**src/rtl/aux_pkg.sv**
```systemverilog
// Shared types and constants for the AUX reply path.
// Latency: n/a (declarations only).
// Backpressure: n/a (declarations only).
package aux_pkg;

  // Default sizing: AUX replies carry at most 16 data bytes after the header.
  localparam int MAX_DATA_DEF = 16;
  localparam int CNT_W_DEF    = 5;

  // Native reply codes, header[5:4].
  localparam logic [1:0] RPL_ACK   = 2'b00;
  localparam logic [1:0] RPL_NACK  = 2'b01;
  localparam logic [1:0] RPL_DEFER = 2'b10;
  localparam logic [1:0] RPL_RSVD  = 2'b11;

  // I2C-over-AUX reply codes, header[7:6].
  localparam logic [1:0] I2C_ACK   = 2'b00;
  localparam logic [1:0] I2C_NACK  = 2'b01;
  localparam logic [1:0] I2C_DEFER = 2'b10;

  typedef enum logic [2:0] {
    ST_IDLE,
    ST_RECV,
    ST_DROP,
    ST_ERR,
    ST_ACK,
    ST_BURST
  } state_t;

endpackage

```
**src/rtl/aux_reply_buf.sv**
```systemverilog
// Reply data buffer: MAX_DATA x 8 register array with write/read pointers and flush.
// Latency: write visible on read port the cycle after wr_en; rd_dat is mem[rd_ptr] combinationally.
// Backpressure: none; the caller never writes past MAX_DATA or reads past count-1.
// Ports: clk, rst_n; flush clears both pointers; wr_en/wr_dat append at count;
//        rd_en advances rd_ptr; count, rd_ptr and rd_dat are exported.
module aux_reply_buf #(
  parameter int MAX_DATA = 16,
  parameter int CNT_W    = 5
) (
  input  logic             clk,
  input  logic             rst_n,
  input  logic             flush,
  input  logic             wr_en,
  input  logic [7:0]       wr_dat,
  input  logic             rd_en,
  output logic [CNT_W-1:0] count,
  output logic [CNT_W-1:0] rd_ptr,
  output logic [7:0]       rd_dat
);

  localparam int AW = $clog2(MAX_DATA);

  logic [7:0] mem [MAX_DATA];

  // Storage is deliberately not reset; only the pointers define what is valid.
  always_ff @(posedge clk) begin
    if (wr_en && !flush) begin
      mem[count[AW-1:0]] <= wr_dat;
    end
  end

  always_ff @(posedge clk or negedge rst_n) begin
    if (!rst_n) begin
      count  <= '0;
      rd_ptr <= '0;
    end else if (flush) begin
      count  <= '0;
      rd_ptr <= '0;
    end else begin
      if (wr_en) count  <= count + 1'b1;
      if (rd_en) rd_ptr <= rd_ptr + 1'b1;
    end
  end

  assign rd_dat = mem[rd_ptr[AW-1:0]];

endmodule

```
**src/rtl/aux_reply_decoder.sv**
```systemverilog
// AUX reply decoder: decodes the reply header and replays buffered data as one gap-free burst.
// Latency: end byte sampled at edge T -> ack strobe in cycle T+1, data byte k in cycle T+2+k.
// Backpressure: none; downstream must accept the burst, upstream bytes during ACK/BURST are dropped with reply_err.
// Ports: clk, rst_n; phy_rx_byte/_vld/phy_rx_end from the PHY deserializer;
//        ctrl_tr_vld/ctrl_i2c_native from the control unit (abort + mode);
//        reply_ack(_vld), i2c_reply_ack(_vld), reply_data(_vld), reply_err to the consumers.
module aux_reply_decoder
  import aux_pkg::*;
#(
  parameter int MAX_DATA = MAX_DATA_DEF,
  parameter int CNT_W    = CNT_W_DEF
) (
  input  logic       clk,
  input  logic       rst_n,
  input  logic [7:0] phy_rx_byte,
  input  logic       phy_rx_byte_vld,
  input  logic       phy_rx_end,
  input  logic       ctrl_tr_vld,
  input  logic       ctrl_i2c_native,
  output logic [1:0] reply_ack,
  output logic       reply_ack_vld,
  output logic [1:0] i2c_reply_ack,
  output logic       i2c_reply_ack_vld,
  output logic [7:0] reply_data,
  output logic       reply_data_vld,
  output logic       reply_err
);

  localparam logic [CNT_W-1:0] MAX_CNT = CNT_W'(MAX_DATA);

  state_t           state;
  logic [3:0]       hdr_q;     // header[7:4]: {i2c code, native code}
  logic             mode_i2c;
  logic             buf_flush;
  logic             buf_wr;
  logic             buf_rd;
  logic [CNT_W-1:0] count;
  logic [CNT_W-1:0] rd_ptr;
  logic [7:0]       rd_dat;
  logic             last_rd;

  // Final byte of the burst is being presented this cycle.
  assign last_rd = (rd_ptr == count - 1'b1);

  // A new header resets the pointers so the previous reply never leaks into this one.
  assign buf_flush = ctrl_tr_vld || (state == ST_IDLE && phy_rx_byte_vld);
  assign buf_wr    = !ctrl_tr_vld && state == ST_RECV && phy_rx_byte_vld && count != MAX_CNT;
  // The read pointer stays on the last byte rather than stepping past the valid range.
  assign buf_rd    = !ctrl_tr_vld &&
                     ((state == ST_ACK && count > 1) || (state == ST_BURST && !last_rd));

  aux_reply_buf #(
    .MAX_DATA (MAX_DATA),
    .CNT_W    (CNT_W)
  ) u_buf (
    .clk    (clk),
    .rst_n  (rst_n),
    .flush  (buf_flush),
    .wr_en  (buf_wr),
    .wr_dat (phy_rx_byte),
    .rd_en  (buf_rd),
    .count  (count),
    .rd_ptr (rd_ptr),
    .rd_dat (rd_dat)
  );

  always_ff @(posedge clk or negedge rst_n) begin
    if (!rst_n) begin
      state             <= ST_IDLE;
      hdr_q             <= '0;
      mode_i2c          <= 1'b0;
      reply_ack         <= '0;
      reply_ack_vld     <= 1'b0;
      i2c_reply_ack     <= '0;
      i2c_reply_ack_vld <= 1'b0;
      reply_data        <= '0;
      reply_data_vld    <= 1'b0;
      reply_err         <= 1'b0;
    end else begin
      // Strobes and data default low; reply_ack/i2c_reply_ack hold.
      reply_ack_vld     <= 1'b0;
      i2c_reply_ack_vld <= 1'b0;
      reply_data        <= '0;
      reply_data_vld    <= 1'b0;
      reply_err         <= 1'b0;

      if (ctrl_tr_vld) begin
        mode_i2c <= ctrl_i2c_native;
        state    <= ST_IDLE;
      end else begin
        case (state)
          ST_IDLE: begin
            if (phy_rx_byte_vld) begin
              hdr_q <= phy_rx_byte[7:4];
              if (!phy_rx_end) begin
                state <= ST_RECV;
              end else if (phy_rx_byte[5:4] == RPL_RSVD) begin
                state     <= ST_ERR;
                reply_err <= 1'b1;
              end else begin
                state             <= ST_ACK;
                reply_ack         <= phy_rx_byte[5:4];
                reply_ack_vld     <= 1'b1;
                i2c_reply_ack     <= phy_rx_byte[7:6];
                i2c_reply_ack_vld <= mode_i2c;
              end
            end
          end

          ST_RECV: begin
            if (phy_rx_byte_vld) begin
              if (count == MAX_CNT) begin
                if (phy_rx_end) begin
                  state     <= ST_ERR;
                  reply_err <= 1'b1;
                end else begin
                  state <= ST_DROP;
                end
              end else if (phy_rx_end) begin
                if (hdr_q[1:0] == RPL_RSVD) begin
                  state     <= ST_ERR;
                  reply_err <= 1'b1;
                end else begin
                  state             <= ST_ACK;
                  reply_ack         <= hdr_q[1:0];
                  reply_ack_vld     <= 1'b1;
                  i2c_reply_ack     <= hdr_q[3:2];
                  i2c_reply_ack_vld <= mode_i2c;
                end
              end
            end
          end

          ST_DROP: begin
            if (phy_rx_byte_vld && phy_rx_end) begin
              state     <= ST_ERR;
              reply_err <= 1'b1;
            end
          end

          ST_ERR: begin
            state <= ST_IDLE;
          end

          ST_ACK: begin
            reply_err <= phy_rx_byte_vld;
            if (count != '0) begin
              reply_data     <= rd_dat;
              reply_data_vld <= 1'b1;
              state          <= (count == 1) ? ST_IDLE : ST_BURST;
            end else begin
              state <= ST_IDLE;
            end
          end

          ST_BURST: begin
            reply_err      <= phy_rx_byte_vld;
            reply_data     <= rd_dat;
            reply_data_vld <= 1'b1;
            if (last_rd) state <= ST_IDLE;
          end

          default: state <= ST_IDLE;
        endcase
      end
    end
  end

endmodule

```
**config.mk**
```make
export PLATFORM = asap7
export DESIGN_NAME = aux_reply_decoder
export DESIGN_NICKNAME = d
export VERILOG_FILES = /design/src/rtl/aux_pkg.sv /design/src/rtl/aux_reply_buf.sv /design/src/rtl/aux_reply_decoder.sv
export SDC_FILE = /design/constraint.sdc
export NUM_CORES = 1
export LEC_CHECK = 0
export BUFFER_PORTS_ARGS = -buffer_cell BUFx2_ASAP7_75t_R
export CAP_MARGIN = 0
export CORE_ASPECT_RATIO = 0.9
export CORE_UTILIZATION = 44
export CORNER = TC
export DETAILED_ROUTE_END_ITERATION = 10
export SLEW_MARGIN = 20
export SYNTH_ARGS = -nofsm -noshare
export SYNTH_HDL_FRONTEND = slang
export SYNTH_HIERARCHICAL = 1
export SYNTH_MINIMUM_KEEP_SIZE = 0
export SYNTH_SLANG_ARGS = --single-unit
```
**constraint.sdc**
```tcl
# times in ps, capacitances in fF
create_clock -name clk -period 400 [get_ports clk]
set_clock_uncertainty 5 [all_clocks]
set_input_delay 80 -clock clk [delete_from_list [all_inputs] [get_ports clk]]
set_output_delay 80 -clock clk [all_outputs]
set_load 1 [all_outputs]
```
Yosys cells after proc, flatten, opt, wreduce, memory -nomap -nowiden
Memories as Yosys holds them, arrays and structs flattened.
Index checks and enable logic that the tools add are counted.
{"block": "totals", "regBits": 34, "ramBits": 128, "in_bits": 14, "output_inout_bits": 16, "word_cells": 134, "memories": 1}
{"block": "op_classes", "add_sub_neg": 3, "order_cmp": 1, "n_eq_ne": 22, "mux": 71, "n_bitwise": 1, "reduce_logical": 23}
{"memory": "u_buf.mem", "depth": 16, "word_bits": 8, "read_ports": 1, "rd_ports_with_merged_regs": 0, "write_ports": 1, "line_no": "aux_reply_buf.sv:23", "source": "logic [7:0] mem [MAX_DATA];"}
{"op": "$mux 3", "n": 12}
{"op": "$mux 1", "n": 31}
{"op": "$mux 2", "n": 14}
{"op": "$mux 5", "n": 4}
{"op": "$mux 8", "n": 2}
{"op": "$pmux 8 s2", "n": 1}
{"op": "$pmux 3 s5", "n": 1}
{"op": "$ne 2x2->1 const B", "n": 7}
{"op": "$ne 3x3->1 const B", "n": 4}
{"op": "$add 5x1->5 const B", "n": 2}
{"op": "$logic_and 1x1->1", "n": 9}
{"op": "$reduce_and 9->1", "n": 1}
{"op": "$pmux 2 s2", "n": 2}
{"op": "$eq 3x3->1 const B", "n": 2}
{"op": "$pmux 1 s2", "n": 3}
{"op": "$reduce_bool 2->1", "n": 3}
{"op": "$eq 5x1->1 const B", "n": 1}
{"op": "$eq 5x5->1", "n": 1}
{"op": "$eq 5x5->1 const B", "n": 1}
{"op": "$gt 5x1->1 const B", "n": 1}
{"op": "$ne 5x5->1 const B", "n": 1}
{"op": "$reduce_and 5->1", "n": 1}
{"op": "$reduce_bool 5->1", "n": 1}
{"op": "$sub 5x1->5 const B", "n": 1}
{"op": "other kinds (11)", "n": 15}

Longest topological paths before layout
Gate-level depths: netlist (run 1).
{"block": "logic_depth", "depth_word": 8, "depth_mapped": 13, "ltp_nobuf": 11}

Modules after synthesis
Netlist (run 1), hierarchy kept.
{"module": "aux_reply_buf", "n_inst": 1, "cells_each": 758, "area_per_inst_um2": 97.628, "seq_area_each_um2": 41.116}
{"module": "aux_reply_decoder", "n_inst": 1, "cells_each": 161, "area_per_inst_um2": 21.433, "seq_area_each_um2": 9.098}

Worst setup path before layout (run 1)
Ideal clock, no wire load.
{"block": "synth_timing", "path_type": "register to register", "startpoint": "register u_buf.count[1]", "endpoint": "memory u_buf.mem[8][2]", "setup_time_ps": 18.0, "t_arrival_ps": 391.7, "t_required_ps": 377.0, "path_slack_ps": -14.6, "path_stages_with_launch": 13, "n_path_buf": 3, "cell_sequence": "DFFASRHQNx1 INVx2 OR4x2 NOR2x2 OR3x2 NOR2x1 INVx2 BUFx6f OR5x1 BUFx3 BUFx6f NAND2x1 OA21x2"}
{"block": "synth_via", "elab_chain_len": 5}
{"item": "from (decl)", "line_no": "aux_reply_buf.sv:16", "source": "output logic [CNT_W-1:0] count,"}
{"item": "from (signal assigned)", "line_no": "aux_reply_buf.sv:40", "source": "if (wr_en) count <= count + 1'b1;"}
{"item": "$ne 5x5->1", "line_no": "aux_reply_decoder.sv:47", "source": "assign buf_wr = !ctrl_tr_vld && state == ST_RECV && phy_rx_byte_vld && count != MAX_CNT;"}
{"item": "$logic_and 1x1->1", "line_no": "aux_reply_decoder.sv:47"}
{"item": "named net buf_wr", "line_no": "aux_reply_decoder.sv:35", "source": "logic buf_wr;"}
{"item": "$logic_and 1x1->1", "line_no": "aux_reply_buf.sv:27", "source": "if (wr_en && !flush) begin"}
{"item": "$mux 1", "line_no": "aux_reply_buf.sv:27"}
{"item": "$mux 1 (implied by the code)", "line_no": "aux_reply_buf.sv:28", "source": "mem[count[AW-1:0]] <= wr_dat;"}
{"item": "to (decl)", "line_no": "aux_reply_buf.sv:23"}
The timed path passes the listed nets, and every way through them passes these cells.

Worst setup path after layout (run 1)
{"block": "layout_timing", "startpoint": "register u_buf.count[3]", "endpoint": "memory u_buf.mem[13][2]"}
Same word-level chain as after synthesis.

==> results by group, run 1 <==
Timing
  • Final worst-path cycle share: 0.963
  • Max Fclk: 2600 MHz
  • Max_slew headroom: 0.162
  • Min Clock Period, post-route: 385 ps
  • Fin. Hold Viols: 0
  • Transition time of the tightest slew-check pin: 268 ps
  • Final setup fails: 0
  • RSZ-0062 raised after global routing: no
  • Max-slew violation count: 0
  • Hold Worst Slack: 12.0 ps

Placement
  • PortBufs: 29
  • Placer Congestion: about 0.54
  • Post-DP Area: 121 um^2
  • DP HPWL: 1540 um

Worst hold path
  • Hold path start: ctrl_i2c_native
  • Hold Path End: mode_i2c
  • Hold Crit Depth: 2
  • HP Class: input port to register

Critical path
  • CP bufs+invs: 3
  • Reg2reg end: u_buf/mem[13][2]
  • Critical path launch point type: register
  • RR Startpoint: u_buf/count[3]
  • Max stage delay on crit path: about 65 ps
  • CP Class: register to register
  • Most used cell, CP: NOR2x2
  • Crit-path max FO: 16
  • WP data required: approximately 470 ps
  • WP data arrival: 451 ps
  • Delay-heaviest family, CP: simple AND/OR/NAND/NOR gates
  • Worst path cell trace: INVx2 > OR4x2 > NOR2x2 > OR3x2 > NOR2x2 > INVx3 > OR5x1 > BUFx3 > NAND2x1 > OA21x2
  • Crit path max-delay cell type: DFFASRHQNx1
  • Crit end category: register
  • Reg-to-reg slack, setup: ~15 ps
  • Reg2Reg Depth: 10

Floorplan
  • Initial Util: 0.448
  • Die ar.: between 300 and 400 um^2
  • Site Rows: 57
  • Chip Width: 19.3 um
  • Die height: 17.6 um
  • CORE AREA: 266 um^2
  • Boundary Pins: 30

Outcome
  • Status: finished clean

Finish
  • Area taken by multi-input logic gates: 56.0 um^2
  • Post-layout instance area: 127 um^2
  • Fillcell total: ~1400
  • # diodes: 0
  • Area Overhead vs Synth: 6.86%
  • Commonest non-fill, non-tap cell in the layout: NAND2x1
  • Share of cells above drive strength 1: 0.352
  • FF+latch area: 50.2 um^2
  • Nets: 973
  • Commonest cells after routing, fill and taps aside: 179 x NAND2x1, 128 x DFFHQNx1, 114 x INVx1, 105 x OA21x2, 68 x OA211x2

Detailed routing
  • WL M2: between 1000 and 1500 um
  • Pre-antenna DRT Iters: 4
  • Number of remaining DRC errors: 0
  • Mean routed wirelength per cell: 2.17 um
  • Final WL: 2360 um
  • DR vias/cell: ~7.1
  • M4 wire length: 165 um
  • Detail Route Antenna Nets: 0
  • WL M3: 1040 um
  • Iteration-0 DRC Markers: 225
  • Vias post-DR: ~7800

Clock tree
  • Root buffer cell: BUFx4
  • H-Tree Depth: 4
  • Number of buffers created by CTS: 17
  • Clock net sink count: 162
  • Clock tree from TritonCTS: done
  • CTS clock-pin slew for the worst setup and hold paths: ~17 ps
  • Clk buf depth: 2
  • Worst skew pair latency: 87 ps

Power and ir drop
  • Clock share of power: 0.344
  • Power per Cell Area: 9690 nW/um^2
  • Max VDD drop: ~0.0036 V
  • Switch Pwr: 0.000367 W
  • Sw Ratio: 0.298
  • Gate power share: 0.217
  • Cell Int Power: 0.000866 W
  • Flop pwr share: 0.440
  • Pleak: 121 nW
  • Total power: 0.00123 W

Logic synthesis
  • Yosys reg bits: ~160
  • Synthesized area per cell: 0.130 um^2
  • Yosys cell types: 35
  • Cell Area, Synth: ~120 um^2
  • Syn. warnings: 33
  • Post-synthesis sequential area ratio: 0.422
  • Cells after Synth: 919

Job
  • Max-cap violations: 0

Global route
  • First-pass GRT wire length: between 3000 and 4000 um
  • GRT Residual Overflow: 0
  • Vias in the first global route: between 6000 and 7000
  • Largest net degree at the start of global routing: 130
  • GRT Resource Usage Total: 0.0861
synthesized netlist by cell type, drive strengths merged:
cell	number	area share
NAND2	180	0.13
DFFHQN	128	0.31
INV	121	0.046
OA21	105	0.090
BUF	71	0.062
OA211	68	0.067
AO21	45	0.033
AND3	42	0.031
DFFASRHQN	34	0.11
AND2	26	0.019
OA33	16	0.020
NOR2	14	0.011
XNOR2	13	0.018
OR3	11	0.0082
OR5	10	0.0098
OR2	9	0.0081
AND4	8	0.0069
OR4	6	0.0054
AOI21	4	0.0039
OAI21	4	0.0039
TIEHI	2	0.00073
AND5	1	0.00098
AO221	1	0.0013
through the flow:
step / utilization / setup slack [ps] / std cells / TNS, ps
final: 0.478 / 14.9 / 1086 / 0
after global routing: 0.478 / 3.66 / 1086 / 0
after CTS: 0.478 / 17.7 / 1086 / 0
after detailed placement: 0.456 / 18.1 / 1054 / 0
after global placement: 0.456 / 21.3 / 1054 / 0
after floorplan: - / -3.77 / 951 / -22.1
registers in the layout, summed over array words and instances, names as in the netlist, 2 cells and up:
name	cells
hdr_q	4
u_buf/count	5
u_buf/rd_ptr	5
reply_data	8
u_buf/mem	128
reply_ack	2
i2c_reply_ack	2
state	3
cell type report:
cell class	count	share of cell area
multi-input cells	563	0.440
flip-flops and latches	162	0.395
inverters	121	0.0427
repair buffers	60	0.0384
clock buffers	19	0.0290
well taps	114	0.0261
clock inverters	13	0.0175
tie cells	34	0.0117
power by group through the flow:
stage	clock network (W)	registers (W)	logic [W]
5_1_grt	0.000445	0.000544	0.000280
6_report	0.000424	0.000542	0.000267
2_1_floorplan	0	0.000550	0.000240
3_5_place_dp	0	0.000557	0.000266
4_1_cts	0.000430	0.000543	0.000267
3_3_place_gp	0	0.000557	0.000266
repair_timing:
| action | CTS | global route |
|---|---|---|
| hold endpoints to repair | 0 | 0 |
| resized for setup | 0 | 1 |
| setup endpoints to repair | 0 | 7 |
| hold buffers | 0 | 0 |
| setup buffers | 0 | 0 |
cell families (layout without fill, tap and decap cells):
logic type / Yosys count / in the layout / share of synthesized area
and+or+nand+nor: 307 / 307 / 0.233
AOI/OAI and AO/OA: 243 / 243 / 0.218
buffers and inverters: 192 / 213 / 0.108
DFF: 162 / 162 / 0.422
xor gates and xnor gates: 13 / 13 / 0.0178
other: 2 / 34 / 0.000735
metal layers:
metal  share of wire  track usage
M3              0.44        0.155
M2              0.47        0.233
M7                 0            0
M4             0.070       0.0206
M5             0.014       0.0136
M6                 0            0
worst max-delay path by stage:
stage / endpoint / cells past startpoint / startpoint / slack (ps)
6_report: u_buf/mem[13][2] / 10 / u_buf/count[3] / 15
5_1_grt: u_buf/mem[7][3] / 10 / u_buf/count[3] / 4
4_1_cts: u_buf/mem[13][2] / 10 / u_buf/count[3] / 18
3_5_place_dp: u_buf/mem[13][3] / 10 / u_buf/count[3] / 18
3_3_place_gp: u_buf/mem[7][3] / 10 / u_buf/count[3] / 21
2_1_floorplan: u_buf/mem[13][5] / 12 / u_buf/count[1] / -4
Power figures use the tool's default switching activity.
==> run 2: changes to the inputs <==
Settings changed: CELL_PAD_IN_SITES_DETAIL_PLACEMENT from default to 0, CELL_PAD_IN_SITES_GLOBAL_PLACEMENT from default to 1, PLACE_DENSITY_LB_ADDON from default to 0.1.
==> run 2 against run 1 <==
Effect of this change:
- critical path depth is the same
- combinational power hardly changed
- cell count is 0.18% higher
- sequential share of layout area decreased by 0.15 points
- fmax fell by 0.18%
- non-clock buffer count grew 2
- largest power group unchanged
- critical path type unchanged
- flip-flop and latch count unchanged
- largest cell class unchanged
- global-route usage is 0.51 points higher
==> results by group, run 2 (synthesis results as in run 1) <==
Outcome
  • Status: finished clean

Floorplan
  • Chip Width: 19.3 um (unchanged)
  • Die ar.: 340 um^2 (unchanged)
  • Site Rows: 57 (unchanged)
  • Die height: 17.6 um (unchanged)
  • CORE AREA: 266 um^2 (unchanged)
  • Initial Util: 0.448 (unchanged)
  • Boundary Pins: 30 (unchanged)

Critical path
  • Crit end category: register
  • WP data arrival: 452 ps (about the same)
  • Crit-path max FO: 16 (unchanged)
  • Most used cell, CP: NOR2x2
  • WP data required: 466 ps (about the same)
  • Crit path max-delay cell type: DFFASRHQNx1
  • Delay-heaviest family, CP: simple AND/OR/NAND/NOR gates
  • Worst path cell trace: INVx2 > OR4x2 > NOR2x2 > OR3x2 > NOR2x2 > INVx3 > OR5x1 > BUFx3 > NAND2x1 > OA21x2
  • CP bufs+invs: 3 (unchanged)
  • CP Class: register to register
  • Critical path launch point type: register
  • Max stage delay on crit path: 67 ps (about the same)

Finish
  • Commonest non-fill, non-tap cell in the layout: NAND2x1
  • Max FFs per register: 128 (unchanged)
  • Commonest cells after routing, fill and taps aside: 179 x NAND2x1, 128 x DFFHQNx1, 114 x INVx1, 105 x OA21x2, 68 x OA211x2
  • Share of cells above drive strength 1: 0.354 (+0.00236)
  • Nets: 975 (+0.21%)
  • Post-layout instance area: 128 um^2 (+0.38%)
  • # diodes: 0 (unchanged)
  • Fillcell total: 1345 (-3.6%)
  • Area Overhead vs Synth: 7.26%
  • Util after Layout: 0.480 (+0.00181)

Detailed routing
  • WL M2: 1110 um (-0.90%)
  • Pre-antenna DRT Iters: 4 (unchanged)
  • Detail Route Antenna Nets: 0 (unchanged)
  • WL M3: 1170 um (+12%)
  • DR vias/cell: 7.33 (+2.6%)
  • M4 wire length: 179 um (+8.5%)
  • Final WL: 2490 um (+5.6%)
  • Iteration-0 DRC Markers: 241 (+7.1%)
  • Mean routed wirelength per cell: 2.29 um (+5.4%)
  • Vias post-DR: 7979 (+2.8%)
  • Number of remaining DRC errors: 0 (unchanged)

Clock tree
  • CTS clock-pin slew for the worst setup and hold paths: 17 ps (about the same)
  • Clk buf depth: 2 (unchanged)
  • Worst skew pair latency: 86 ps (about the same)
  • Number of buffers created by CTS: 17 (unchanged)
  • Cts hold-fix bufs: 0 (unchanged)
  • Clock net sink count: 162 (unchanged)
  • H-Tree Depth: 4 (unchanged)
  • Clock tree from TritonCTS: done
  • Root buffer cell: BUFx4

Power and ir drop
  • Pleak: 123 nW (+2.0%)
  • Cell Int Power: 0.000955 W (+10%)
  • Clock share of power: 0.378 (+0.034)
  • Total power: 0.00130 W (+5.7%)
  • Switch Pwr: 0.000348 W (-5.2%)
  • Gate power share: 0.206 (-0.011)
  • Sw Ratio: 0.267 (-0.0307)
  • Power per Cell Area: 10200 nW/um^2 (+5.3%)
  • Max VDD drop: 0.00378 V (+3.7%)
  • Flop pwr share: 0.416 (-0.024)

Job
  • Max-cap violations: 0 (unchanged)

Worst hold path
  • HP Class: input port to register

Timing
  • Transition time of the tightest slew-check pin: 286 ps (+18.2 ps)
  • RSZ-0062 raised after global routing: no
  • Final worst-path cycle share: 0.964 (+0.00174)
  • Max-slew violation count: 0 (unchanged)
  • Setup WS post-layout: 14.2 ps (-0.694 ps)
  • Max_slew headroom: 0.105 (-0.0570)
  • Setup TNS: 0 ps (unchanged)
  • Min Clock Period, post-route: 386 ps (+0.694 ps)
  • Final setup fails: 0 (unchanged)
  • Max Fclk: 2590 MHz (-0.18%)
  • Fin. Hold Viols: 0 (unchanged)

Global route
  • GRT Residual Overflow: 0 (unchanged)
  • Vias in the first global route: 7117 (+5.4%)
  • Largest net degree at the start of global routing: 130 (unchanged)
  • First-pass GRT wire length: 3830 um (+5.2%)
  • GRT Resource Usage Total: 0.0912 (+0.00514)

Placement
  • Dpl ws: 13.9 ps (-4.18 ps)
  • PortBufs: 29 (unchanged)
  • Placer Congestion: 0.590 (+9.7%)
  • Post-DP Area: 122 um^2 (+0.19%)
  • DP HPWL: 1650 um (+7.6%)
run 2: cell count changes in the layout (fill, tap and decap cells not counted), sizes merged:
cell,before,now
CKINVDC,4,0
INV,130,128
BUF,79,87
run 2: power by group through the flow:
stage / Combinational (W) / Clock, W / Sequential (W)
after CTS: 0.000269 / 0.000498 / 0.000542
after global routing: 0.000281 / 0.000512 / 0.000543
after detailed placement: 0.000267 / 0 / 0.000556
final: 0.000269 / 0.000493 / 0.000542
after floorplan: 0.000240 / 0 / 0.000550
after global placement: 0.000267 / 0 / 0.000556
run 2: timing repair:
action,4_1_cts,5_1_grt
setup buffers,0,0
gates resized for setup,0,2
endpoints found under the setup margin,0,14
run 2: layout make-up:
cell class,instances,area (um^2),share of cell area
tie cells,34,1.49,0.0116
inverters,121,5.44,0.0426
repair buffers,62,5.12,0.0401
well taps,114,3.32,0.0260
multi-input cells,563,56.0,0.438
clock buffers,25,5.54,0.0434
clock inverters,7,0.612,0.00480
flip-flops and latches,162,50.2,0.393
run 2: final timing paths:
kind	start	endpoint	slack, ps	depth (start not counted)
max reg2reg	u_buf/count[1]	u_buf/mem[2][1]	14	10
max	u_buf/count[1]	u_buf/mem[2][1]	14	10
min in group asynchronous	rst_n	reply_ack_vld	17	1
min reg2reg	mode_i2c	i2c_reply_ack_vld	56	1
max in group asynchronous	rst_n	u_buf/count[3]	334	1
min	ctrl_i2c_native	mode_i2c	12	2
run 2: worst reg2reg max path, stage by stage (launching register included):
cell	delay, ps
DFFASRHQNx1	67
INVx2	24
OR4x2	32
NOR2x2	18
OR3x2	43
NOR2x2	22
INVx3	22
OR5x1	53
BUFx3	36
NAND2x1	26
OA21x2	24
run 2: metal layers:
metal,track usage,part of all wire,vias up
M4,0.0273,0.072,33
M5,0.0154,0.014,0
M3,0.173,0.47,381
M2,0.231,0.44,4469
M1,-,-,3096
M7,0,0,-
M6,0,0,0
run 2: per-stage QoR:
step / std cells / hold WS, ps
floorplan: 951 / 52.7
global placement: 1056 / 55.1
detailed placement: 1056 / 56.5
CTS: 1088 / 8.80
global route: 1088 / 5.89
finish: 1088 / 11.7
